==> src/rtl/dcache_ram_sequencer_pkg.sv <==
// Shared dcache definitions: sequencer state encoding and data-array lane geometry.
package dcache_ram_sequencer_pkg;

    localparam logic [1:0] ST_IDLE  = 2'd0;
    localparam logic [1:0] ST_CPU   = 2'd1;
    localparam logic [1:0] ST_FILL  = 2'd2;
    localparam logic [1:0] ST_CLEAR = 2'd3;

    localparam int LANES  = 4;
    localparam int LANE_W = 8;

endpackage

==> src/rtl/dcache_ram_sequencer.sv <==
// Single owner of the dcache data array port: arbitrates clear, line refill and CPU
// load/store onto one shared RAM address/write bus with a four-state FSM.
module dcache_ram_sequencer
    import dcache_ram_sequencer_pkg::*;
#(
    parameter  int ADDRBITS  = 5,
    parameter  int LINEWORDS = 8,
    localparam int LINEBITS  = ADDRBITS - $clog2(LINEWORDS)
) (
    input  logic                       clk,
    input  logic                       reset_n,

    input  logic                       cpu_req,
    input  logic                       cpu_wr,
    input  logic [ADDRBITS-1:0]        cpu_addr,
    input  logic [LANES*LANE_W-1:0]    cpu_wdata,
    input  logic [LANES-1:0]           cpu_bytemask,
    output logic [LANES*LANE_W-1:0]    cpu_rdata,
    output logic                       cpu_ack,

    input  logic                       fill_req,
    input  logic [LINEBITS-1:0]        fill_line,
    input  logic [LANES*LANE_W-1:0]    fill_data,
    input  logic                       fill_valid,
    output logic                       fill_ready,
    output logic                       fill_done,

    input  logic                       clr_req,
    output logic                       clr_done,

    output logic [ADDRBITS-1:0]        ram_addr,
    output logic [LANES-1:0]           ram_we,
    output logic [LANES*LANE_W-1:0]    ram_wdata,
    input  logic [LANES*LANE_W-1:0]    ram_rdata
);

    localparam int WORDW = LANES * LANE_W;
    localparam int LWB   = $clog2(LINEWORDS);

    localparam logic [ADDRBITS-1:0] CNT_LAST  = '1;
    localparam logic [LWB-1:0]      WORD_LAST = LWB'(LINEWORDS - 1);

    logic [1:0]            r_state;
    logic [ADDRBITS-1:0]   r_cnt;
    logic [ADDRBITS-1:0]   r_addr;
    logic                  r_wr;
    logic [WORDW-1:0]      r_wdata;
    logic [LANES-1:0]      r_mask;
    logic [LINEBITS-1:0]   r_line;
    logic [WORDW-1:0]      r_rdata;
    logic                  r_ack;
    logic                  r_fill_done;
    logic                  r_clr_done;

    logic [ADDRBITS-1:0]   w_fill_addr;
    logic                  w_fill_last;

    // The shared counter walks words within a line during FILL and the whole array during CLEAR.
    assign w_fill_addr = {r_line, r_cnt[LWB-1:0]};
    assign w_fill_last = (r_cnt[LWB-1:0] == WORD_LAST);

    assign cpu_rdata = r_rdata;
    assign cpu_ack   = r_ack;
    assign fill_done = r_fill_done;
    assign clr_done  = r_clr_done;

    always_comb begin
        // NOTE: every output gets a default before the case so no path leaves it unassigned (no latch).
        ram_addr   = '0;
        ram_we     = '0;
        ram_wdata  = '0;
        fill_ready = 1'b0;
        case (r_state)
            ST_CPU: begin
                ram_addr = r_addr;
                if (r_wr) begin
                    ram_we    = r_mask;
                    ram_wdata = r_wdata;
                end
            end
            ST_FILL: begin
                fill_ready = 1'b1;
                ram_addr   = w_fill_addr;
                ram_wdata  = fill_data;
                ram_we     = fill_valid ? '1 : '0;
            end
            ST_CLEAR: begin
                ram_addr = r_cnt;
                ram_we   = '1;
            end
            default: ;
        endcase
    end

    // NOTE: all state is updated with non-blocking assignments so every register samples pre-edge values.
    always_ff @(posedge clk or negedge reset_n) begin
        if (!reset_n) begin
            r_state     <= ST_IDLE;
            r_cnt       <= '0;
            r_addr      <= '0;
            r_wr        <= 1'b0;
            r_wdata     <= '0;
            r_mask      <= '0;
            r_line      <= '0;
            r_rdata     <= '0;
            r_ack       <= 1'b0;
            r_fill_done <= 1'b0;
            r_clr_done  <= 1'b0;
        end else begin
            r_ack       <= 1'b0;
            r_fill_done <= 1'b0;
            r_clr_done  <= 1'b0;
            case (r_state)
                ST_IDLE: begin
                    if (clr_req) begin
                        r_state <= ST_CLEAR;
                        r_cnt   <= '0;
                    end else if (fill_req) begin
                        r_state <= ST_FILL;
                        r_line  <= fill_line;
                        r_cnt   <= '0;
                    end else if (cpu_req) begin
                        r_state <= ST_CPU;
                        r_addr  <= cpu_addr;
                        r_wr    <= cpu_wr;
                        r_wdata <= cpu_wdata;
                        r_mask  <= cpu_bytemask;
                    end
                end
                ST_CPU: begin
                    // On a store this captures the pre-write contents of the addressed word.
                    r_rdata <= ram_rdata;
                    r_ack   <= 1'b1;
                    r_state <= ST_IDLE;
                end
                ST_FILL: begin
                    if (fill_valid) begin
                        if (w_fill_last) begin
                            r_cnt       <= '0;
                            r_fill_done <= 1'b1;
                            r_state     <= ST_IDLE;
                        end else begin
                            r_cnt <= r_cnt + ADDRBITS'(1);
                        end
                    end
                end
                ST_CLEAR: begin
                    if (r_cnt == CNT_LAST) begin
                        r_cnt      <= '0;
                        r_clr_done <= 1'b1;
                        r_state    <= ST_IDLE;
                    end else begin
                        r_cnt <= r_cnt + ADDRBITS'(1);
                    end
                end
                default: r_state <= ST_IDLE;
            endcase
        end
    end

endmodule

==> config.mk <==
export PLATFORM = ihp-sg13g2
export DESIGN_NAME = dcache_ram_sequencer
export DESIGN_NICKNAME = d
export VERILOG_FILES = /design/src/rtl/dcache_ram_sequencer_pkg.sv /design/src/rtl/dcache_ram_sequencer.sv
export SDC_FILE = /design/constraint.sdc
export NUM_CORES = 1
export LEC_CHECK = 0
export BUFFER_PORTS_ARGS = -buffer_cell sg13g2_buf_2
export CAP_MARGIN = 0
export CORE_MARGIN = 20
export CORE_UTILIZATION = 40
export DETAILED_ROUTE_END_ITERATION = 16
export PLACE_DENSITY = 0.69
export SETUP_SLACK_MARGIN = 0.1
export SYNTH_ARGS = -nofsm -noshare
export SYNTH_HDL_FRONTEND = slang
export SYNTH_SLANG_ARGS = --single-unit
export TNS_END_PERCENT = 20
==> constraint.sdc <==
create_clock -name clk -period 1.1 [get_ports clk]
set_clock_uncertainty 0.05 [all_clocks]
set_input_delay 0.055 -clock clk [delete_from_list [all_inputs] [get_ports clk]]
set_output_delay 0.055 -clock clk [all_outputs]
set_load 0.005 [all_outputs]
==> reports/metrics.yaml, run 1 <==
clock_tree:
  cts.clk_slew.worst_paths_ns: 0.03
  htree_levels: 4
  cts.path.max_buffers: 2
  clk_latency_ns: 0.33
  cts.sinks: 86
  cts_root_buf: "buf_4"
  cts_tree: "built"
  cts_inserted_buffers: 17
flow_run:
  maxCapViolCount: 0
cells_and_area:
  n_fill_cell: 731
  antenna_cells: 0
  drive_above_1_share: 0.399
  seq_area_um2: 4220
  layout.nets: 753
  multi_input_area_um2: 2320
  stdcell_area_um2: 11200
  syn2layout_area_growth_pct: 59.5
timing:
  fin_ws_ns: -0.150
  rsz0062_at_grt: "true"
  timing.slew.headroom: 0.918
  drv_fanout: 1
  hold_viol: 0
  setup-violations-final: 41
  slew_viol_final: 0
  tightest_slew_ns: 0.205
  timing.fmax_mhz: 800
  post-route-min-period_ns: 1.25
  fin_crit_sh: 1.14
synthesis:
  syn_avg_cell_area_um2: 22.6
  ys_ff_latch: 86
  yosysWarnings: 1
  synth_xor_area_frac: 0
  synth_area_um2: 7020
  synthSimpleGateAreaFrac: 0.0447
  syn_nets: 424
  synthCells: 310
  synth-seq-area-share: 0.600
  synthMuxAreaShare: 0.204
  synth_comb_area_leader: "multiplexers"
  synth_compound_area_frac: 0.0774
  yosysUniqueCellTypes: 24
place:
  dpl_worst_slack_ns: 0.0545
  port_buffers: 190
  post_dp_cell_area_um2: 8940
  gp_congestion: 0.604
  dp_hpwl_mm: 13.6
setup_path:
  path_class: "flop to primary output"
  reg2reg_depth: 6
  cp-start-kind: "flop"
  cp_max_fo: 6
  required_ns: 1.00
  worstSetupEndpointType: "primary output"
  arrival_ns: 1.15
detailed_routing:
  wl_mm: 19.3
  wl_metal3_mm: 8.46
  num_vias: 3585
  post_drt_wl_per_cell_um: 29.8
  drt-metal2-wl_mm: 10.4
  dr_wl_metal4_um: 348
  ant_nets: 0
  firstDrtPassIters: 4
  drcViolationCount: 0
  via_per_inst: 5.54
  drtIter0Drc: 179
die:
  fp-row-count: 34
  dieWidth_um: 172
  ios: 191
  die-area_um2: 29700
  dieHeight_um: 172
  taps: 0
  start_util: 0.414
  core_area_um2: 17000
hold_path:
  hold_class: "primary input to flop"
  hold_depth: 4
global_route:
  grt_pass1_wl_mm: 28.3
  grt_max_degree: 17
  grt_antenna_before_repair: 0
  grt_pass1_vias: 3850
  grt_usage: 0.0864
  grt-ovfl-total: 0
power:
  peakVddDrop_uv: 12000
  p_leak_nw: 485
  cellPowerDensity_nw_per_um2: 1100
run_status:
  status: "finished, violations left"
  violations: "fanout limit, setup timing"
## path summary, 6_finish.rpt
kind | startpoint | endpoint | slack (ns)
worst max-delay path | r_state[0] | ram_wdata[14] | -0.15
worst max register to register | r_state[0] | r_wdata[18] | 0.01
max in group asynchronous | reset_n | r_mask[3] | 0.35
worst min register to register | cpu_rdata[20] | cpu_rdata[20] | 0.27
worst min-delay path | cpu_req | r_state[0] | 0.03
min in group asynchronous | reset_n | cpu_ack | 0.29
## where the power goes
group          total [mW]  switching [mW]  internal (mW)
clock                1.93           0.802           1.12
combinational        3.83            1.49           2.35
sequential           6.54           0.522           6.02
## critical path, stage by stage (launching register included)
cell      delay (ns)
dfrbpq_2        0.20
nor2b_2         0.11
and2_2          0.13
buf_8           0.10
buf_8           0.08
a22oi_1         0.06
inv_1           0.05
buf_2           0.08
## layer usage
metal	GRT usage	part of all wire
Metal3	0.133	0.44
Metal2	0.221	0.54
Metal5	0	0
Metal4	0.00155	0.018
## state kept, by name (all words and copies together) (netlist names)
register   flops
fill_done      1
r_wr           1
clr_done       1
r_state        2
r_mask         4
cpu_rdata     32
r_wdata       32
cpu_ack        1
r_line         2
r_cnt          5
r_addr         5
## logic make-up after synthesis
family / after synthesis
AOI/OAI and AO/OA: 51
muxes: 79
and+or+nand+nor: 35
buffers and inverters: 59
DFF: 86
## layout by cell type (no fill, tap or decap), types with 6 or more instances in the layout
master and n:
dfrbpq_1 83, nand3_1 6, buf_2 199, a22oi_1 40
dlygate4sd3_1 80, inv_1 49, mux2_1 79, buf_8 39
buf_1 21
## metrics by stage
stage	setup TNS (ns)	power, mW	hold WS (ns)	std cells	util
after floorplan	0	8.05	0.0994	310	-
after detailed placement	0	9.74	0.187	533	0.527
after CTS	-4.62	12.2	0.00490	647	0.656
after global routing	-7.73	12.9	0.0206	647	0.660
final	-4.36	12.3	0.0276	647	0.660
after global placement	0	9.65	0.192	533	0.527
## area by class of cell
class | count | area share
Multi-Input combinational cell | 165 | 0.207
Timing Repair Buffer | 330 | 0.357
Sequential cell | 86 | 0.377
Inverter | 39 | 0.0190
Clock buffer | 17 | 0.0350
Clock inverter | 10 | 0.00486
## cells in the mapped netlist (all sizes together)
cell type  number  area share
nand2b          3      0.0039
a21o            1      0.0018
a21oi           4      0.0052
nand3           6      0.0078
or2             2      0.0026
nor2            3      0.0036
inv            39       0.030
nand2           9      0.0093
and3            1      0.0018
o21ai           5      0.0065
mux2           79        0.20
nor3            3      0.0039
buf            20       0.043
and2            2      0.0026
a22oi          40       0.062
a221oi          1      0.0021
nand3b          2      0.0036
nor2b           4      0.0057
dfrbpq         86        0.60
## what timing repair did
item                                   CTS  global route
setup endpoints to repair               76            95
endpoints found under the hold margin   81             0
gates resized for setup                 53             7
setup buffers                            7             0
hold buffers                            80             0
pin swaps                               18            16
Note: power is estimated with default switching activity, not from simulation.
==> inputs of run 2 (changes only) <==
--- a/config.mk
+++ b/config.mk
@@ -5,12 +5,11 @@
 export SDC_FILE = /design/constraint.sdc
 export NUM_CORES = 1
 export LEC_CHECK = 0
-export BUFFER_PORTS_ARGS = -buffer_cell sg13g2_buf_2
 export CAP_MARGIN = 0
 export CORE_MARGIN = 20
 export CORE_UTILIZATION = 40
 export DETAILED_ROUTE_END_ITERATION = 16
-export PLACE_DENSITY = 0.69
+export DONT_BUFFER_PORTS = 1
 export SETUP_SLACK_MARGIN = 0.1
 export SYNTH_ARGS = -nofsm -noshare
 export SYNTH_HDL_FRONTEND = slang
==> reports/metrics.yaml, run 2 (synthesized netlist as in run 1, its figures left out) <==
run_status:
  status: "finished, violations left"
  violations: "hold timing, fanout limit, setup timing"
flow_run:
  maxCapViolCount: 0  # unchanged
power:
  pwr-share-comb: 0.248  # -0.064
  p_sw_mw: 2.62  # -6.7%
  clkPwrFrac: 0.171  # +0.014
  cellPowerDensity_nw_per_um2: 1230  # +12%
  finalPower_mw: 11.4  # -7.0%
  p_seq_frac: 0.581  # +0.049
  peakVddDrop_uv: 8350  # -30%
  switching_share: 0.230  # +0.000858
  p_leak_nw: 575  # +18%
  internal_power_mw: 8.81  # -7.1%
place:
  dpl_worst_slack_ns: 0.0126  # -0.0419 ns
  dp_hpwl_mm: 11.5  # -16%
  gp_congestion: 0.614  # +1.7%
  port_buffers: 0  # -100%
global_route:
  grt_pass1_vias: 3098  # -20%
  grt_max_degree: 87  # +70
  grt_usage: 0.0770  # -0.00942
  grt_use_metal2: 0.185  # -0.0369
  grtUsagemetal3: 0.128  # -0.00478
  grt_antenna_before_repair: 0  # unchanged
  grt_pass1_wl_mm: 24.6  # -13%
  grt.metal4_usage: 0.00155  # unchanged
  grt-ovfl-total: 0  # unchanged
  grt_busiest_layer: "Metal2"
setup_path:
  crit_path_cell_trace: "buf_2 > nor2b_2 > buf_8 > buf_8 > a22oi_1 > inv_1"
  cp_max_fo: 8  # +2
  slowest_stage: "dfrbpq_2"
  arrival_ns: 1.11  # -0.04 ns
  cp_top_family: "buffers and inverters"
  required_ns: 1.00  # about the same
  r2r_start: "r_state[0]"
  cp-start-kind: "flop"
  critPathMostFrequentCell: "buf_8"
  rrSetupSlack_ns: 0.03  # +0.02 ns
  r2r-end: "r_wdata[14]"
  reg2reg_depth: 6  # unchanged
  cp_num_buf_inv: 4  # unchanged
  worstSetupEndpointType: "primary output"
  path_class: "flop to primary output"
  cp_slowest_stage_delay_ns: 0.19  # about the same
timing:
  drv_fanout: 1  # unchanged
  tns_ns: -2.77  # +1.58 ns
  timing.fmax_mhz: 822  # +2.8%
  hold_viol: 86  # +86
  post-route-min-period_ns: 1.22  # -0.0339 ns
  fin_crit_sh: 1.11  # -0.0309
  fin_ws_ns: -0.117  # +0.0339 ns
  hold_ws_ns: -0.226  # -0.253 ns
  setup-violations-final: 37  # -9.8%
  timing.slew.headroom: 0.914  # -0.00472
  rsz0062_at_grt: "true"
  tightest_slew_ns: 0.217  # +0.0118 ns
  slew_viol_final: 0  # unchanged
clock_tree:
  clk_latency_ns: 0.33  # about the same
  cts_inserted_buffers: 17  # unchanged
  cts_root_buf: "buf_4"
  htree_levels: 4  # unchanged
  cts.clk_slew.worst_paths_ns: 0.04  # about the same
  hold_buffers: 80  # unchanged
  cts.sinks: 86  # unchanged
  cts_tree: "built"
  cts.path.max_buffers: 2  # unchanged
detailed_routing:
  via_per_inst: 6.38  # +15%
  ant_nets: 0  # unchanged
  post_drt_wl_per_cell_um: 38.9  # +31%
  num_vias: 2845  # -21%
  wl_mm: 17.3  # -10%
  drtIter0Drc: 146  # -18%
  firstDrtPassIters: 4  # unchanged
  drcViolationCount: 0  # unchanged
cells_and_area:
  n_fill_cell: 826  # +13%
  antenna_cells: 0  # unchanged
  mostFrequentLayoutCell: "dfrbpq_1"
  drive_above_1_share: 0.143  # -0.255
  syn2layout_area_growth_pct: 32.3
  most-common-layout-cells: "82 x dfrbpq_1, 80 x dlygate4sd3_1, 79 x mux2_1, 46 x inv_1, 40 x a22oi_1"
  layout.nets: 552  # -27%
die:
  start_util: 0.414  # unchanged
  dieHeight_um: 172  # unchanged
  fp-row-count: 34  # unchanged
  core_area_um2: 17000  # unchanged
  taps: 0  # unchanged
  die-area_um2: 29700  # unchanged
  dieWidth_um: 172  # unchanged
  ios: 191  # unchanged
hold_path:
  hold_class: "primary input to asynchronous set/reset pin"
[run 2: cell types whose count changed in the layout (fill, tap and decap cells not counted), sizes merged]
cell and change:
buf -201
[run 2: worst max path at each step]
stage                     from            end  slack (ns)  cells after the start
finish              r_state[1]   ram_wdata[8]       -0.12                      6
global route        r_state[1]   ram_wdata[8]       -0.20                      6
CTS                 r_state[1]  ram_wdata[23]       -0.11                      6
detailed placement  r_state[1]  ram_wdata[22]        0.01                      6
global placement    r_state[1]  ram_wdata[16]        0.06                      6
floorplan           r_state[0]  cpu_rdata[27]        0.18                      4
[run 2: area by class of cell]
cell class / instances / area, um^2 / area share
Clock buffer: 17 / 392 / 0.0422
Sequential cell: 86 / 4220 / 0.455
Multi-Input combinational cell: 165 / 2310 / 0.249
Timing Repair Buffer: 129 / 2090 / 0.225
Clock inverter: 10 / 54.4 / 0.00586
Inverter: 39 / 218 / 0.0235
[run 2: power groups by stage]
stage                     sequential, mW  combinational (mW)  clock, mW
after global placement              6.66                2.17          0
after detailed placement            6.65                2.22          0
after CTS                           6.63                2.61       2.01
after floorplan                     6.42                1.63          0
final                               6.64                2.84       1.96
after global routing                6.76                3.07       2.13
[run 2: timing repair]
| item | in CTS | in global routing |
|---|---|---|
| setup endpoints to repair | 94 | 101 |
| gates resized for setup | 35 | 22 |
| pin swaps | 2 | 16 |
| endpoints found under the hold margin | 169 | 86 |
| setup buffers | 8 | 5 |
[run 2: per-layer routing]
layer / wire [um] / vias to the layer above
Metal5: 0 / -
Metal4: 311 / 0
Metal3: 8330 / 56
Metal2: 8700 / 1366
Metal1: - / 1423
[run 2: through the flow]
stage | instance area (um^2) | std cells | util
floorplan | 7020 | 310 | -
global placement | 7100 | 326 | 0.419
detailed placement | 7100 | 326 | 0.419
CTS | 9130 | 441 | 0.538
global route | 9280 | 446 | 0.547
finish | 9280 | 446 | 0.547
==> inputs of run 3 (changes only) <==
--- a/config.mk
+++ b/config.mk
@@ -8,6 +8,7 @@
 export CAP_MARGIN = 0
 export CORE_MARGIN = 20
 export CORE_UTILIZATION = 40
+export CTS_BUF_LIST = sg13g2_buf_4
 export DETAILED_ROUTE_END_ITERATION = 16
 export DONT_BUFFER_PORTS = 1
 export SETUP_SLACK_MARGIN = 0.1
==> reports/metrics.yaml, run 3 (synthesized netlist as in run 1, its figures left out) <==
timing:
  slew_viol_final: 0  # unchanged
  hold_viol: 86  # unchanged
  fin_ws_ns: -0.0801  # +0.0364 ns
  timing.fmax_mhz: 847  # +3.1%
  post-route-min-period_ns: 1.18  # -0.0364 ns
  tightest_slew_ns: 0.229  # +0.0124 ns
  fin_crit_sh: 1.07  # -0.0331
  setup-violations-final: 38  # +2.7%
  rsz0062_at_grt: "true"
  hold_ws_ns: -0.177  # +0.0485 ns
  drv_fanout: 1  # unchanged
  timing.slew.headroom: 0.909  # -0.00493
detailed_routing:
  ant_nets: 0  # unchanged
  drcViolationCount: 0  # unchanged
  post_drt_wl_per_cell_um: 38.7  # -0.55%
  wl_mm: 17.2  # -0.55%
  drtIter0Drc: 142  # -2.7%
  via_per_inst: 6.41  # +0.49%
  num_vias: 2859  # +0.49%
  firstDrtPassIters: 4  # unchanged
cells_and_area:
  mostFrequentLayoutCell: "dfrbpq_1"
  drive_above_1_share: 0.135  # -0.00897
  multi_input_area_um2: 2300  # -0.31%
  syn2layout_area_growth_pct: 29.2
  layout.nets: 552  # unchanged
  utilization: 0.534  # -0.0127
  antenna_cells: 0  # unchanged
  n_fill_cell: 839  # +1.6%
  seq_area_um2: 4220  # unchanged
  most-common-layout-cells: "82 x dfrbpq_1, 80 x dlygate4sd3_1, 79 x mux2_1, 46 x inv_1, 40 x a22oi_1"
power:
  peakVddDrop_uv: 11100  # +33%
  cellPowerDensity_nw_per_um2: 1190  # -3.3%
  p_leak_nw: 580  # +0.93%
place:
  gp_congestion: 0.614  # unchanged
  port_buffers: 0  # unchanged
  dpl_worst_slack_ns: 0.0126  # unchanged
  dp_hpwl_mm: 11.5  # unchanged
clock_tree:
  hold_buffers: 80  # unchanged
  clk_latency_ns: 0.29  # -0.04 ns
  cts.path.max_buffers: 2  # unchanged
  cts_inserted_buffers: 17  # unchanged
  cts.clk_slew.worst_paths_ns: 0.05  # about the same
  cts.sinks: 86  # unchanged
  cts_tree: "built"
  cts_root_buf: "buf_4"
  htree_levels: 4  # unchanged
hold_path:
  hold_class: "primary input to asynchronous set/reset pin"
global_route:
  grt_usage: 0.0760  # -0.00102
  grt_pass1_wl_mm: 24.4  # -0.91%
  grt_max_degree: 87  # unchanged
  grt_antenna_before_repair: 0  # unchanged
  grt_pass1_vias: 3114  # +0.52%
  grt-ovfl-total: 0  # unchanged
die:
  core_area_um2: 17000  # unchanged
  ios: 191  # unchanged
  taps: 0  # unchanged
  dieHeight_um: 172  # unchanged
  dieWidth_um: 172  # unchanged
  die-area_um2: 29700  # unchanged
  start_util: 0.414  # unchanged
  fp-row-count: 34  # unchanged
run_status:
  status: "finished, violations left"
  violations: "hold timing, fanout limit, setup timing"
flow_run:
  maxCapViolCount: 0  # unchanged
setup_path:
  cp-start-kind: "flop"
  path_class: "flop to primary output"
  worstSetupEndpointType: "primary output"
  cp_max_fo: 8  # unchanged
  required_ns: 1.00  # about the same
  arrival_ns: 1.08  # -0.03 ns
-- run 3: worst paths after layout --
kind                             from  depth (start not counted)      endpoint  slack, ns
min                           reset_n                          0   r_wdata[18]      -0.18
max in group asynchronous     reset_n                          0    r_state[1]       1.13
max reg2reg                r_state[0]                          6    r_wdata[2]       0.02
min in group clk           fill_valid                          3      r_cnt[1]       0.01
max                        r_state[1]                          7  ram_wdata[8]      -0.08
min reg2reg                  r_cnt[2]                          1      r_cnt[2]       0.27
-- run 3: cell type report --
class	count	share of cell area
timing repair buffer	129	0.224
multi-input combinational	165	0.254
sequential	86	0.465
clock buffer	17	0.0272
clock inverter	10	0.00600
inverter	39	0.0240
-- run 3: power breakdown --
group,internal [mW],total [mW],switching [mW]
registers,6.01,6.63,0.624
clock network,0.591,1.32,0.724
logic,1.68,2.85,1.17
total,8.28,10.8,2.52
-- run 3: worst max-delay path, stage by stage (launching register included) --
cell and delay, ns:
dfrbpq_2 0.20, buf_1 0.08, nor2b_2 0.03, and2_1 0.09
buf_8 0.10, buf_16 0.08, a22oi_1 0.13, inv_1 0.08
-- run 3: routing by layer --
metal | global-route usage | routed length [um] | vias up
Metal5 | 0 | 0 | -
Metal4 | 0.000774 | 408 | 0
Metal3 | 0.127 | 8290 | 73
Metal2 | 0.182 | 8540 | 1367
Metal1 | - | - | 1419
-- run 3: per-stage QoR --
step	instance area, um^2	TNS [ns]	cells	total power [mW]
2_1_floorplan	7020	0	310	8.05
3_3_place_gp	7100	0	326	8.82
3_5_place_dp	7100	0	326	8.87
4_1_cts	8940	-1.59	442	10.6
5_1_grt	9070	-4.75	446	11.3
6_report	9070	-1.12	446	10.8
-- run 3: what timing repair did --
item / CTS / global route
setup buffers: 9 / 4
endpoints found under the setup margin: 95 / 98
gates resized for setup: 30 / 15
endpoints found under the hold margin: 165 / 87
pin swaps: 7 / 10
